--- src/rtl/fmc150_chirp_responder.sv ---
// fmc150_chirp_responder: the responder end of the chirp handshake in the
// FMC150 clock domain.
//
// Behaviour:
//   - Waits for dac_ready to stay high for HOLDOFF_CYCLES clocks, then
//     advertises chirp_ready.
//   - A chirp_init pulse starts a linear-FM chirp.
//   - While the chirp runs, one DDS phase-increment word is emitted per clock.
//   - A completed chirp produces a single chirp_done pulse.
//
// Optional feature (macro CHIRP_ABORT_EN):
//   When defined, chirp_enable low during ACTIVE aborts the chirp back to
//   READY. There is no done pulse and the chirp count does not change.
//   When undefined, chirp_enable is ignored.
module fmc150_chirp_responder #(
  parameter int unsigned HOLDOFF_CYCLES  = 4,
  parameter int unsigned CHIRP_CNT_WIDTH = 16
) (
  input  logic                       clk_fmc150,
  input  logic                       rst_fmc150,
  input  logic                       dac_ready,
  input  logic [127:0]               chirp_parameters_in,
  input  logic                       chirp_init,
  input  logic                       chirp_enable,
  output logic                       chirp_ready,
  output logic                       chirp_active,
  output logic                       chirp_done,
  output logic [31:0]                dds_phase_inc,
  output logic                       dds_valid,
  output logic [31:0]                chirp_sample_idx,
  output logic [CHIRP_CNT_WIDTH-1:0] chirp_count
);

  typedef enum logic [2:0] {
    IDLE,
    HOLDOFF,
    READY,
    ACTIVE,
    DONE
  } state_t;

  localparam logic [7:0] HOLD_LOAD = 8'(HOLDOFF_CYCLES - 1);

  state_t                     state_q;
  logic [7:0]                 hold_q;
  logic [31:0]                coef_q;
  logic [31:0]                max_q;
  logic [31:0]                phase_q;
  logic [31:0]                idx_q;
  logic                       ready_q;
  logic                       active_q;
  logic                       done_q;
  logic [CHIRP_CNT_WIDTH-1:0] count_q;
  logic                       abort;

`ifdef CHIRP_ABORT_EN
  assign abort = ~chirp_enable;
  logic unused_params;
  assign unused_params = ^chirp_parameters_in[127:96];
`else
  assign abort = 1'b0;
  logic unused_params;
  assign unused_params = ^{chirp_parameters_in[127:96], chirp_enable};
`endif

  // Handshake FSM.
  // phase_q is both the DDS output register and the frequency accumulator;
  // it is zeroed whenever the FSM leaves ACTIVE.
  always_ff @(posedge clk_fmc150) begin
    if (rst_fmc150) begin
      state_q  <= IDLE;
      hold_q   <= '0;
      coef_q   <= '0;
      max_q    <= '0;
      phase_q  <= '0;
      idx_q    <= '0;
      ready_q  <= 1'b0;
      active_q <= 1'b0;
      done_q   <= 1'b0;
      count_q  <= '0;
    end else begin
      done_q <= 1'b0;
      if (!dac_ready) begin
        state_q  <= IDLE;
        hold_q   <= '0;
        phase_q  <= '0;
        idx_q    <= '0;
        ready_q  <= 1'b0;
        active_q <= 1'b0;
      end else begin
        case (state_q)
          IDLE: begin
            state_q <= HOLDOFF;
            hold_q  <= HOLD_LOAD;
          end
          HOLDOFF: begin
            if (hold_q == 8'd0) begin
              state_q <= READY;
              ready_q <= 1'b1;
            end else begin
              hold_q <= hold_q - 8'd1;
            end
          end
          READY: begin
            if (chirp_init) begin
              state_q  <= ACTIVE;
              ready_q  <= 1'b0;
              active_q <= 1'b1;
              coef_q   <= chirp_parameters_in[63:32];
              max_q    <= chirp_parameters_in[31:0];
              phase_q  <= chirp_parameters_in[95:64];
              idx_q    <= '0;
            end
          end
          ACTIVE: begin
            if (abort) begin
              state_q  <= READY;
              ready_q  <= 1'b1;
              active_q <= 1'b0;
              phase_q  <= '0;
              idx_q    <= '0;
            end else if (idx_q == max_q) begin
              state_q  <= DONE;
              active_q <= 1'b0;
              done_q   <= 1'b1;
              phase_q  <= '0;
              idx_q    <= '0;
              count_q  <= count_q + CHIRP_CNT_WIDTH'(1);
            end else begin
              phase_q <= phase_q + coef_q;
              idx_q   <= idx_q + 32'd1;
            end
          end
          DONE: begin
            state_q <= READY;
            ready_q <= 1'b1;
          end
          default: begin
            state_q <= IDLE;
          end
        endcase
      end
    end
  end

  assign chirp_ready      = ready_q;
  assign chirp_active     = active_q;
  assign dds_valid        = active_q;
  assign chirp_done       = done_q;
  assign dds_phase_inc    = phase_q;
  assign chirp_sample_idx = idx_q;
  assign chirp_count      = count_q;

endmodule

--- config.mk ---
export PLATFORM = ihp-sg13g2
export DESIGN_NAME = fmc150_chirp_responder
export DESIGN_NICKNAME = d
export VERILOG_FILES = /design/src/rtl/fmc150_chirp_responder.sv
export SDC_FILE = /design/constraint.sdc
export NUM_CORES = 1
export LEC_CHECK = 0
export ABC_CLOCK_PERIOD_IN_PS = 6930
export BUFFER_PORTS_ARGS = -buffer_cell sg13g2_buf_4
export CAP_MARGIN = 5
export CORE_MARGIN = 30
export CORE_UTILIZATION = 60
export DETAILED_ROUTE_END_ITERATION = 12
export GPL_TIMING_DRIVEN = 0
export PLACE_DENSITY = 0.88
export SKIP_LAST_GASP = 1
export SYNTH_ARGS = -nofsm -noshare
export SYNTH_HDL_FRONTEND = slang
export SYNTH_SLANG_ARGS = --single-unit
--- constraint.sdc ---
create_clock -name clk_fmc150 -period 6.93 [get_ports clk_fmc150]
set_input_delay 1.386 -clock clk_fmc150 [delete_from_list [all_inputs] [get_ports clk_fmc150]]
set_output_delay 1.386 -clock clk_fmc150 [all_outputs]
set_load 0.005 [all_outputs]
Word level (Yosys, flattened, before mapping)
Index checks and enable logic that the tools add are counted.
{ "totals": {"register_bits": 158, "latchBits": 0, "ram_bits": 0, "rom_bits": 0, "input_bits": 133, "output_inout_bits": 84, "word_cells": 58, "n_memories": 0} }
{ "op_classes": {"addsub": 4, "multipliers": 0, "div_mod_pow": 0, "n_lt_le_gt_ge": 0, "n_eq_ne": 9, "shifts": 0, "n_mux": 19, "bitwise": 2, "reduce_logical": 14} }
{ "ops": {"columns": ["cell", "count"], "rows": [
  ["32-bit 2-to-1 mux", 4],
  ["32-bit case mux with 2 select lines", 2],
  ["32-bit by 1-bit adder with 32-bit output, second input constant", 1],
  ["32-bit adder", 1],
  ["32-bit == test", 1],
  ["16-bit by 1-bit adder with 16-bit output, second input constant", 1],
  ["8-bit case mux with 2 select lines", 1],
  ["3-bit case mux with 5 select lines", 1],
  ["3-bit AND reduction", 5],
  ["3-bit 2-to-1 mux", 3],
  ["8-bit zero test", 1],
  ["8-bit 2-to-1 mux", 1],
  ["2-bit != test, second input constant", 4],
  ["8-bit by 1-bit subtractor with 8-bit output, second input constant", 1],
  ["3-bit by 2-bit == test with 1-bit output, second input constant", 2],
  ["1-bit 2-to-1 mux", 5],
  ["2-bit AND reduction", 2],
  ["2-bit nonzero test", 2],
  ["3-bit by 1-bit == test with 1-bit output, second input constant", 1],
  ["3-bit == test, second input constant", 1],
  ["3-bit zero test", 1],
  ["1-bit case mux with 3 select lines", 1],
  ["3-bit nonzero test", 1],
  ["3-bit OR reduction", 1],
  ["other kinds (3)", 4]
]} }

Logic depth before layout (Yosys ltp)
Gate-level depths: netlist of run 1.
{ "depth": {"depth_word": 3, "depth_mapped": 18, "ltp_nobuf": 14} }

Least setup slack after synthesis of run 1
OpenSTA, ideal clock, no wires.
{ "synth_path": {"kind": "input-to-reg", "from": "input port chirp_init", "to": "register idx_q[29], in the netlist chirp_sample_idx[29]", "setup_time_ns": 0.122, "arrival_time_ns": 3.281, "t_required_ns": 6.808, "slack_ns": 3.527, "path_stages": 14, "path_buffers": 0, "path_cell_list": "or2_1 > and4_2 > nand4_1 > nor4_2 > nand4_1 > nor2_2 > nand3_1 > nor2_2 > nand3_1 > nor3_2 > and2_1 > nand3_1 > xor2_1 > nor2_1"} }
{ "synth_via": {"elab_chain_cells": 2} }
{ "synth_rtl": {"columns": ["element", "line_no", "text"], "rows": [
  ["start: declaration", "23", "input logic chirp_init,"],
  ["2-bit != test (no line)", null, null],
  ["2-bit AND reduction (no line)", null, null],
  ["end signal: assignment", "131", "idx_q <= idx_q + 32'd1;"],
  ["end: declaration", "49", "logic [31:0] idx_q;"]
]} }
Every way passes these cells.
A chain may end at the register's enable or synchronous reset.

Final worst setup path of run 1
{ "layout_path": {"from": "input port chirp_init", "to": "register idx_q[31], in the netlist chirp_sample_idx[31]"} }
Same word-level chain as after synthesis.

==> reports/metrics.cfg, run 1 <==
[status]
status=complete, but fails checks
failed_checks=max-fanout violations

[global_route]
grt_use_total=0.102
first_global_vias=8226
antenna_found_initial=0
grt_max_degree=17
grt_overflow=0
grt_pass1_wl_mm=59.4

[pwr]
clockPowerShare=0.425
comb_power_share=0.041
leakage_uw=0.460
power.density_mw_per_mm2=106
swShare=0.154
seq_power_share=0.534
power_switching_uw=361
peakVddDrop_v=0.00193
intPower_uw=1970

[sta]
setup_tns_ns=0
max_freq_ghz=0.276
period_needed_ns=3.62
hold_viol=0
relSlewSlack=0.875
min_period_over_period=0.522
timing.hold.ws_ns=0.289
worst_pin_slew_ns=0.313
drv_slew=0
setup_viol=0
skew_ns=0.00610
setup_ws_ns=3.31
fanout_violations=1
rsz0062_at_grt=false

[layout]
layout.cells.non_filler=1502
regArea_mm2=0.00774
finalNetCount=1635
final_common_cell=buf_4
fillers=1061
postLayoutCoreUtil=0.821
drive_above_1_share=0.169
diodes=0
final_cell_mix=buf_4, nand2_1, dfrbpq_1, tiehi, buf_1
area_growth_pct=34.4
multi_input_area_mm2=0.00775

[cts]
cts_inserted_buffers=49
clkSlewWorstSetupHoldPaths_ns=0.03
post-cts-setup-buffers=0
cts.sinks=158
clk_latency_ns=0.37
ctsHoldBuffers=0
cts.path.max_buffers=3
cts_tree=done
cts-resized-gates=0
cts_root_buf=buf_8
htree_levels=5

[routing]
via_count=8539
wl_per_cell_um=26.4
wirelength_mm=39.7
ant_nets=0
via_per_inst=5.69
initialDrtViolationCount=454
metal2Wirelength_mm=21.4
wl_metal4_mm=1.76
first_pass_iters=5
dr_wl_metal3_mm=16.5
drc=0

[min_path]
hold_path_class=reg2reg
worstHoldStart=hold_q[7]

[die]
row_count=43
die_w_um=225
initial_utilization=0.611
taps=0
dieArea_mm2=0.0507
die_h_um=225
io_pins=217
coreArea_mm2=0.0268

[synthesis]
synth_area_leaders=dfrbpq_1, nand2_1, xor2_1, xnor2_1, a21oi_1
synth_top_area_frac=0.473
synthCells=1067
yosysTopAreaCell=dfrbpq_1
ys_seq_elements=158
yosysSeqAreaShare=0.473
yosys_warnings=1
syn_area_mm2=0.0164
synth_cell_types=35
syn-mean-instance-area_um2=15.3

[critical_path]
crit_type=in2reg
slowest_stage=nand4_1
reg2reg_from=state_q[0]
cp.required_ns=7.17
cp-start-kind=input pin
crit_chain=buf_4 > or2_1 > and4_2 > nand4_1 > nor4_2 > nand4_1 > nor2_2 > nand3_1 > nor2_2 > nand3_1 > nor3_2 > nand4_1 > nor2_2 > xnor2_1 > nor2_1
cp_num_buf_inv=1
critical-path-max-stage-delay_ns=0.27
crit_arrival_ns=3.86
setup.worst_path.start=chirp_init
cp_max_fo=4
critPathCaptureType=flip-flop
critPathTopFamily=simple AND/OR/NAND/NOR gates

[place]
dp_slack_ns=3.00
io_buffers=182
dpl.cell_count=1451
dpl.hpwl_mm=31.8
gp_congestion=0.554

[flow_run]
drv_cap=0

==> sequential cells by signal, indices dropped and copies added (netlist names) <==
signal            flops
chirp_done            1
chirp_count          16
chirp_ready           1
chirp_active          1
hold_q                8
chirp_sample_idx     32
state_q               3
dds_phase_inc        32
max_q                32
coef_q               32
==> layer usage <==
layer	global-route usage	up-vias	share of wire
Metal5	0	-	0
Metal4	0.00144	0	0.044
Metal3	0.150	301	0.42
Metal2	0.269	3839	0.54
Metal1	-	4399	-
==> kinds of logic after synthesis <==
| group | Yosys count | share of synthesized area |
|---|---|---|
| and+or+nand+nor | 434 | 0.216 |
| AOI/OAI and AO/OA | 217 | 0.135 |
| DFF | 158 | 0.473 |
| xor gates and xnor gates | 138 | 0.122 |
| buffers and inverters | 118 | 0.0524 |
| muxes | 1 | 0.00111 |
| other | 1 | 0.000444 |
==> cells in the mapped netlist <==
library cell and instances:
a21o_1 7, a21oi_1 103, a221oi_1 31, a22oi_1 25
and2_1 19, and3_1 4, and3_2 1, and4_1 1
and4_2 1, buf_1 72, buf_2 8, buf_4 2
buf_8 2, dfrbpq_1 158, inv_1 34, mux2_1 1
nand2_1 181, nand2b_1 12, nand3_1 14, nand3b_1 1
nand4_1 9, nor2_1 112, nor2_2 5, nor2b_1 16
nor2b_2 1, nor3_1 30, nor3_2 1, nor4_1 11
nor4_2 2, o21ai_1 51, or2_1 12, or3_1 1
tiehi 1, xnor2_1 66, xor2_1 72
==> worst paths after layout <==
| check | to | slack, ns | depth (start not counted) |
|---|---|---|---|
| worst max-delay path | chirp_sample_idx[31] | 3.31 | 15 |
| worst min-delay path | hold_q[7] | 0.29 | 1 |
| worst max register to register | chirp_sample_idx[31] | 3.92 | 16 |
| worst min register to register | hold_q[7] | 0.29 | 1 |
==> power by group through the flow <==
stage	Combinational [uW]	Clock, uW	Sequential, uW
2_1_floorplan	43.4	0	1260
3_3_place_gp	87.3	0	1260
3_5_place_dp	92.8	0	1260
4_1_cts	93.9	996	1250
5_1_grt	106	1040	1250
6_report	96.4	992	1250
==> stage by stage <==
step                      cell area, um^2  power (uW)
final                               22000        2340
after CTS                           22000        2340
after detailed placement            20500        1350
after global routing                22000        2390
after floorplan                     17500        1300
after global placement              20100        1340
==> layout make-up <==
type / instances / area share
multi-input cells: 790 / 0.353
flip-flops and latches: 158 / 0.352
repair buffers: 227 / 0.135
clock buffers: 49 / 0.0684
tie cells: 158 / 0.0522
plain buffers: 84 / 0.0305
inverters: 34 / 0.00842
clock inverters: 2 / 0.000495
(Power assumes the default switching activity.)
==> run 2: changes to the inputs <==
--- a/config.mk
+++ b/config.mk
@@ -5,14 +5,14 @@
 export SDC_FILE = /design/constraint.sdc
 export NUM_CORES = 1
 export LEC_CHECK = 0
-export ABC_CLOCK_PERIOD_IN_PS = 6930
+export ABC_CLOCK_PERIOD_IN_PS = 3700
 export BUFFER_PORTS_ARGS = -buffer_cell sg13g2_buf_4
 export CAP_MARGIN = 5
 export CORE_MARGIN = 30
-export CORE_UTILIZATION = 60
+export CORE_UTILIZATION = 56
 export DETAILED_ROUTE_END_ITERATION = 12
 export GPL_TIMING_DRIVEN = 0
-export PLACE_DENSITY = 0.88
+export PLACE_DENSITY = 0.83
 export SKIP_LAST_GASP = 1
 export SYNTH_ARGS = -nofsm -noshare
 export SYNTH_HDL_FRONTEND = slang
==> constraint.sdc (replaced) <==
create_clock -name clk_fmc150 -period 3.7 [get_ports clk_fmc150]
set_input_delay 0.74 -clock clk_fmc150 [delete_from_list [all_inputs] [get_ports clk_fmc150]]
set_output_delay 0.74 -clock clk_fmc150 [all_outputs]
set_load 0.005 [all_outputs]
==> run 2 against run 1 <==
  * Register-to-register slack lost 3.2 ns
  * Clock skew shrank 0.0011 ns
  * Flip-flop and latch count is the same
  * Clock-buffer cell count is the same
  * The run still ends with max-fanout violations unresolved
  * Highest routed layer is now Metal5
  * First-iteration DRC count shrank 30%
  * Utilization shrank 6.3 points
  * Cell count is the same
  * Final area is the same
  * Sequential power grew 87%
==> reports/metrics.cfg, run 2 (same netlist as run 1, synthesis figures left out) <==
[routing]
first_pass_iters=5  ; unchanged
via_count=8484  ; was 8,539
via_per_inst=5.65  ; was 5.69
drc=0  ; unchanged
initialDrtViolationCount=318  ; was 454
ant_nets=0  ; unchanged
wirelength_mm=39.6  ; was 39.7 mm
wl_per_cell_um=26.4  ; about the same

[layout]
final_common_cell=buf_4  ; unchanged
drive_above_1_share=0.169  ; unchanged
fillers=1258  ; was 1,061
finalNetCount=1635  ; unchanged
multi_input_area_mm2=0.00775  ; unchanged
area_growth_pct=34.4  ; unchanged
final_cell_mix=buf_4, nand2_1, dfrbpq_1, tiehi, buf_1  ; unchanged
regArea_mm2=0.00774  ; unchanged
postLayoutCoreUtil=0.758  ; was 0.821
diodes=0  ; unchanged

[critical_path]
reg2reg_from=state_q[0]  ; unchanged
crit_arrival_ns=3.28  ; was 3.86 ns
cp_num_buf_inv=1  ; unchanged
rrSetupSlack_ns=0.68  ; was 3.92 ns
rr_worst_depth=16  ; unchanged
crit_chain=buf_4 > or2_1 > and4_2 > nand4_1 > nor4_2 > nand4_1 > nor2_2 > nand3_1 > nor2_2 > nand3_1 > nor3_2 > nand4_1 > nor2_2 > xnor2_1 > nor2_1  ; unchanged
r2r_end=chirp_sample_idx[31]  ; unchanged
cp.required_ns=3.95  ; was 7.17 ns
critPathTopFamily=simple AND/OR/NAND/NOR gates  ; unchanged
critPathCaptureType=flip-flop  ; unchanged
cp-start-kind=input pin  ; unchanged
crit_type=in2reg  ; unchanged
cp_max_fo=4  ; unchanged
critical-path-max-stage-delay_ns=0.27  ; about the same
slowest_stage=nand4_1  ; unchanged

[cts]
post-cts-setup-buffers=0  ; unchanged
htree_levels=5  ; unchanged
ctsHoldBuffers=0  ; unchanged
cts_inserted_buffers=49  ; unchanged
cts.path.max_buffers=3  ; unchanged
cts_root_buf=buf_8  ; unchanged
cts.sinks=158  ; unchanged
cts-resized-gates=0  ; unchanged
cts_tree=done  ; unchanged
clkSlewWorstSetupHoldPaths_ns=0.03  ; about the same
clk_latency_ns=0.37  ; about the same

[status]
status=complete, but fails checks  ; unchanged
failed_checks=max-fanout violations  ; unchanged

[die]
initial_utilization=0.564  ; was 0.611
taps=0  ; unchanged
die_h_um=231  ; was 225 um
coreArea_mm2=0.0290  ; was 0.0268 mm^2
die_w_um=231  ; was 225 um
io_pins=217  ; unchanged
dieArea_mm2=0.0533  ; was 0.0507 mm^2
row_count=45  ; was 43

[sta]
skew_ns=0.00500  ; was 0.00610 ns
rsz0062_at_grt=false  ; unchanged
worst_pin_slew_ns=0.334  ; was 0.313 ns
drv_slew=0  ; unchanged
period_needed_ns=3.03
min_period_over_period=0.818
setup_viol=0  ; unchanged
relSlewSlack=0.867  ; was 0.875
setup_tns_ns=0  ; unchanged
hold_viol=0  ; unchanged
fanout_violations=1  ; unchanged
max_freq_ghz=0.330

[place]
dpl.hpwl_mm=32.1  ; was 31.8 mm
io_buffers=182  ; unchanged
gp_congestion=0.547  ; was 0.554

[pwr]
leakage_uw=0.595  ; was 0.460 uW
power.density_mw_per_mm2=200  ; was 106 mW/mm^2
peakVddDrop_v=0.00609  ; was 0.00193 V

[global_route]
first_global_vias=8376  ; was 8,226
grt_max_degree=17  ; unchanged
antenna_found_initial=0  ; unchanged
grt_use_total=0.0971  ; was 0.102
grt_pass1_wl_mm=59.9  ; was 59.4 mm
grt_overflow=0  ; unchanged

[flow_run]
drv_cap=0  ; unchanged

[min_path]
hold_depth=1  ; unchanged
hold_path_class=reg2reg  ; unchanged
worstHoldStart=hold_q[7]  ; unchanged
whs_endpoint=hold_q[7]  ; unchanged

## run 2: cell counts in the layout (fill, tap and decap cells not counted)
No cell type changed its count.
## run 2: metrics by stage
step	worst slack (ns)	power (uW)	hold slack [ns]	std cells	cell area, um^2
finish	0.672	4390	0.276	1502	22000
global route	0.451	4490	0.296	1502	22000
CTS	0.734	4390	0.279	1502	22000
global placement	0.482	2520	0.270	1406	20100
floorplan	0.943	2440	0.259	1224	17500
detailed placement	0.400	2530	0.271	1451	20500
## run 2: power by group
part	switching [uW]	total [uW]	internal, uW
combinational	94.9	181	85.5
clock	593	1880	1280
sequential	6.50	2340	2330
## run 2: per-layer routing
layer   track usage  wire length (um)  share of wire
Metal2        0.249             20900           0.53
Metal3        0.149             17200           0.43
Metal4     0.000728              1450          0.036
Metal5            0                72         0.0018
## run 2: worst max path at each step
stage,from,to,slack (ns),depth (start not counted)
floorplan,chirp_init,chirp_sample_idx[29],0.94,14
global placement,chirp_init,chirp_sample_idx[31],0.48,15
detailed placement,chirp_init,chirp_sample_idx[31],0.40,15
CTS,state_q[0],chirp_sample_idx[31],0.73,16
global route,chirp_sample_idx[23],chirp_count[15],0.45,16
finish,chirp_init,chirp_sample_idx[31],0.67,15
## run 2: cell type report
cell class	instances	area share
tie cells	158	0.0522
flip-flops and latches	158	0.352
repair buffers	227	0.135
clock buffers	49	0.0684
inverters	34	0.00842
plain buffers	84	0.0305
clock inverters	2	0.000495
multi-input cells	790	0.353
## run 2: worst reg2reg max path: stages (launching register included)
cell      delay, ns
dfrbpq_1       0.17
buf_4          0.08
buf_1          0.14
or2_1          0.13
and4_2         0.22
nand4_1        0.27
nor4_2         0.27
nand4_1        0.26
nor2_2         0.17
nand3_1        0.19
nor2_2         0.15
nand3_1        0.18
nor3_2         0.17
nand4_1        0.25
nor2_2         0.11
xnor2_1        0.11
nor2_1         0.04
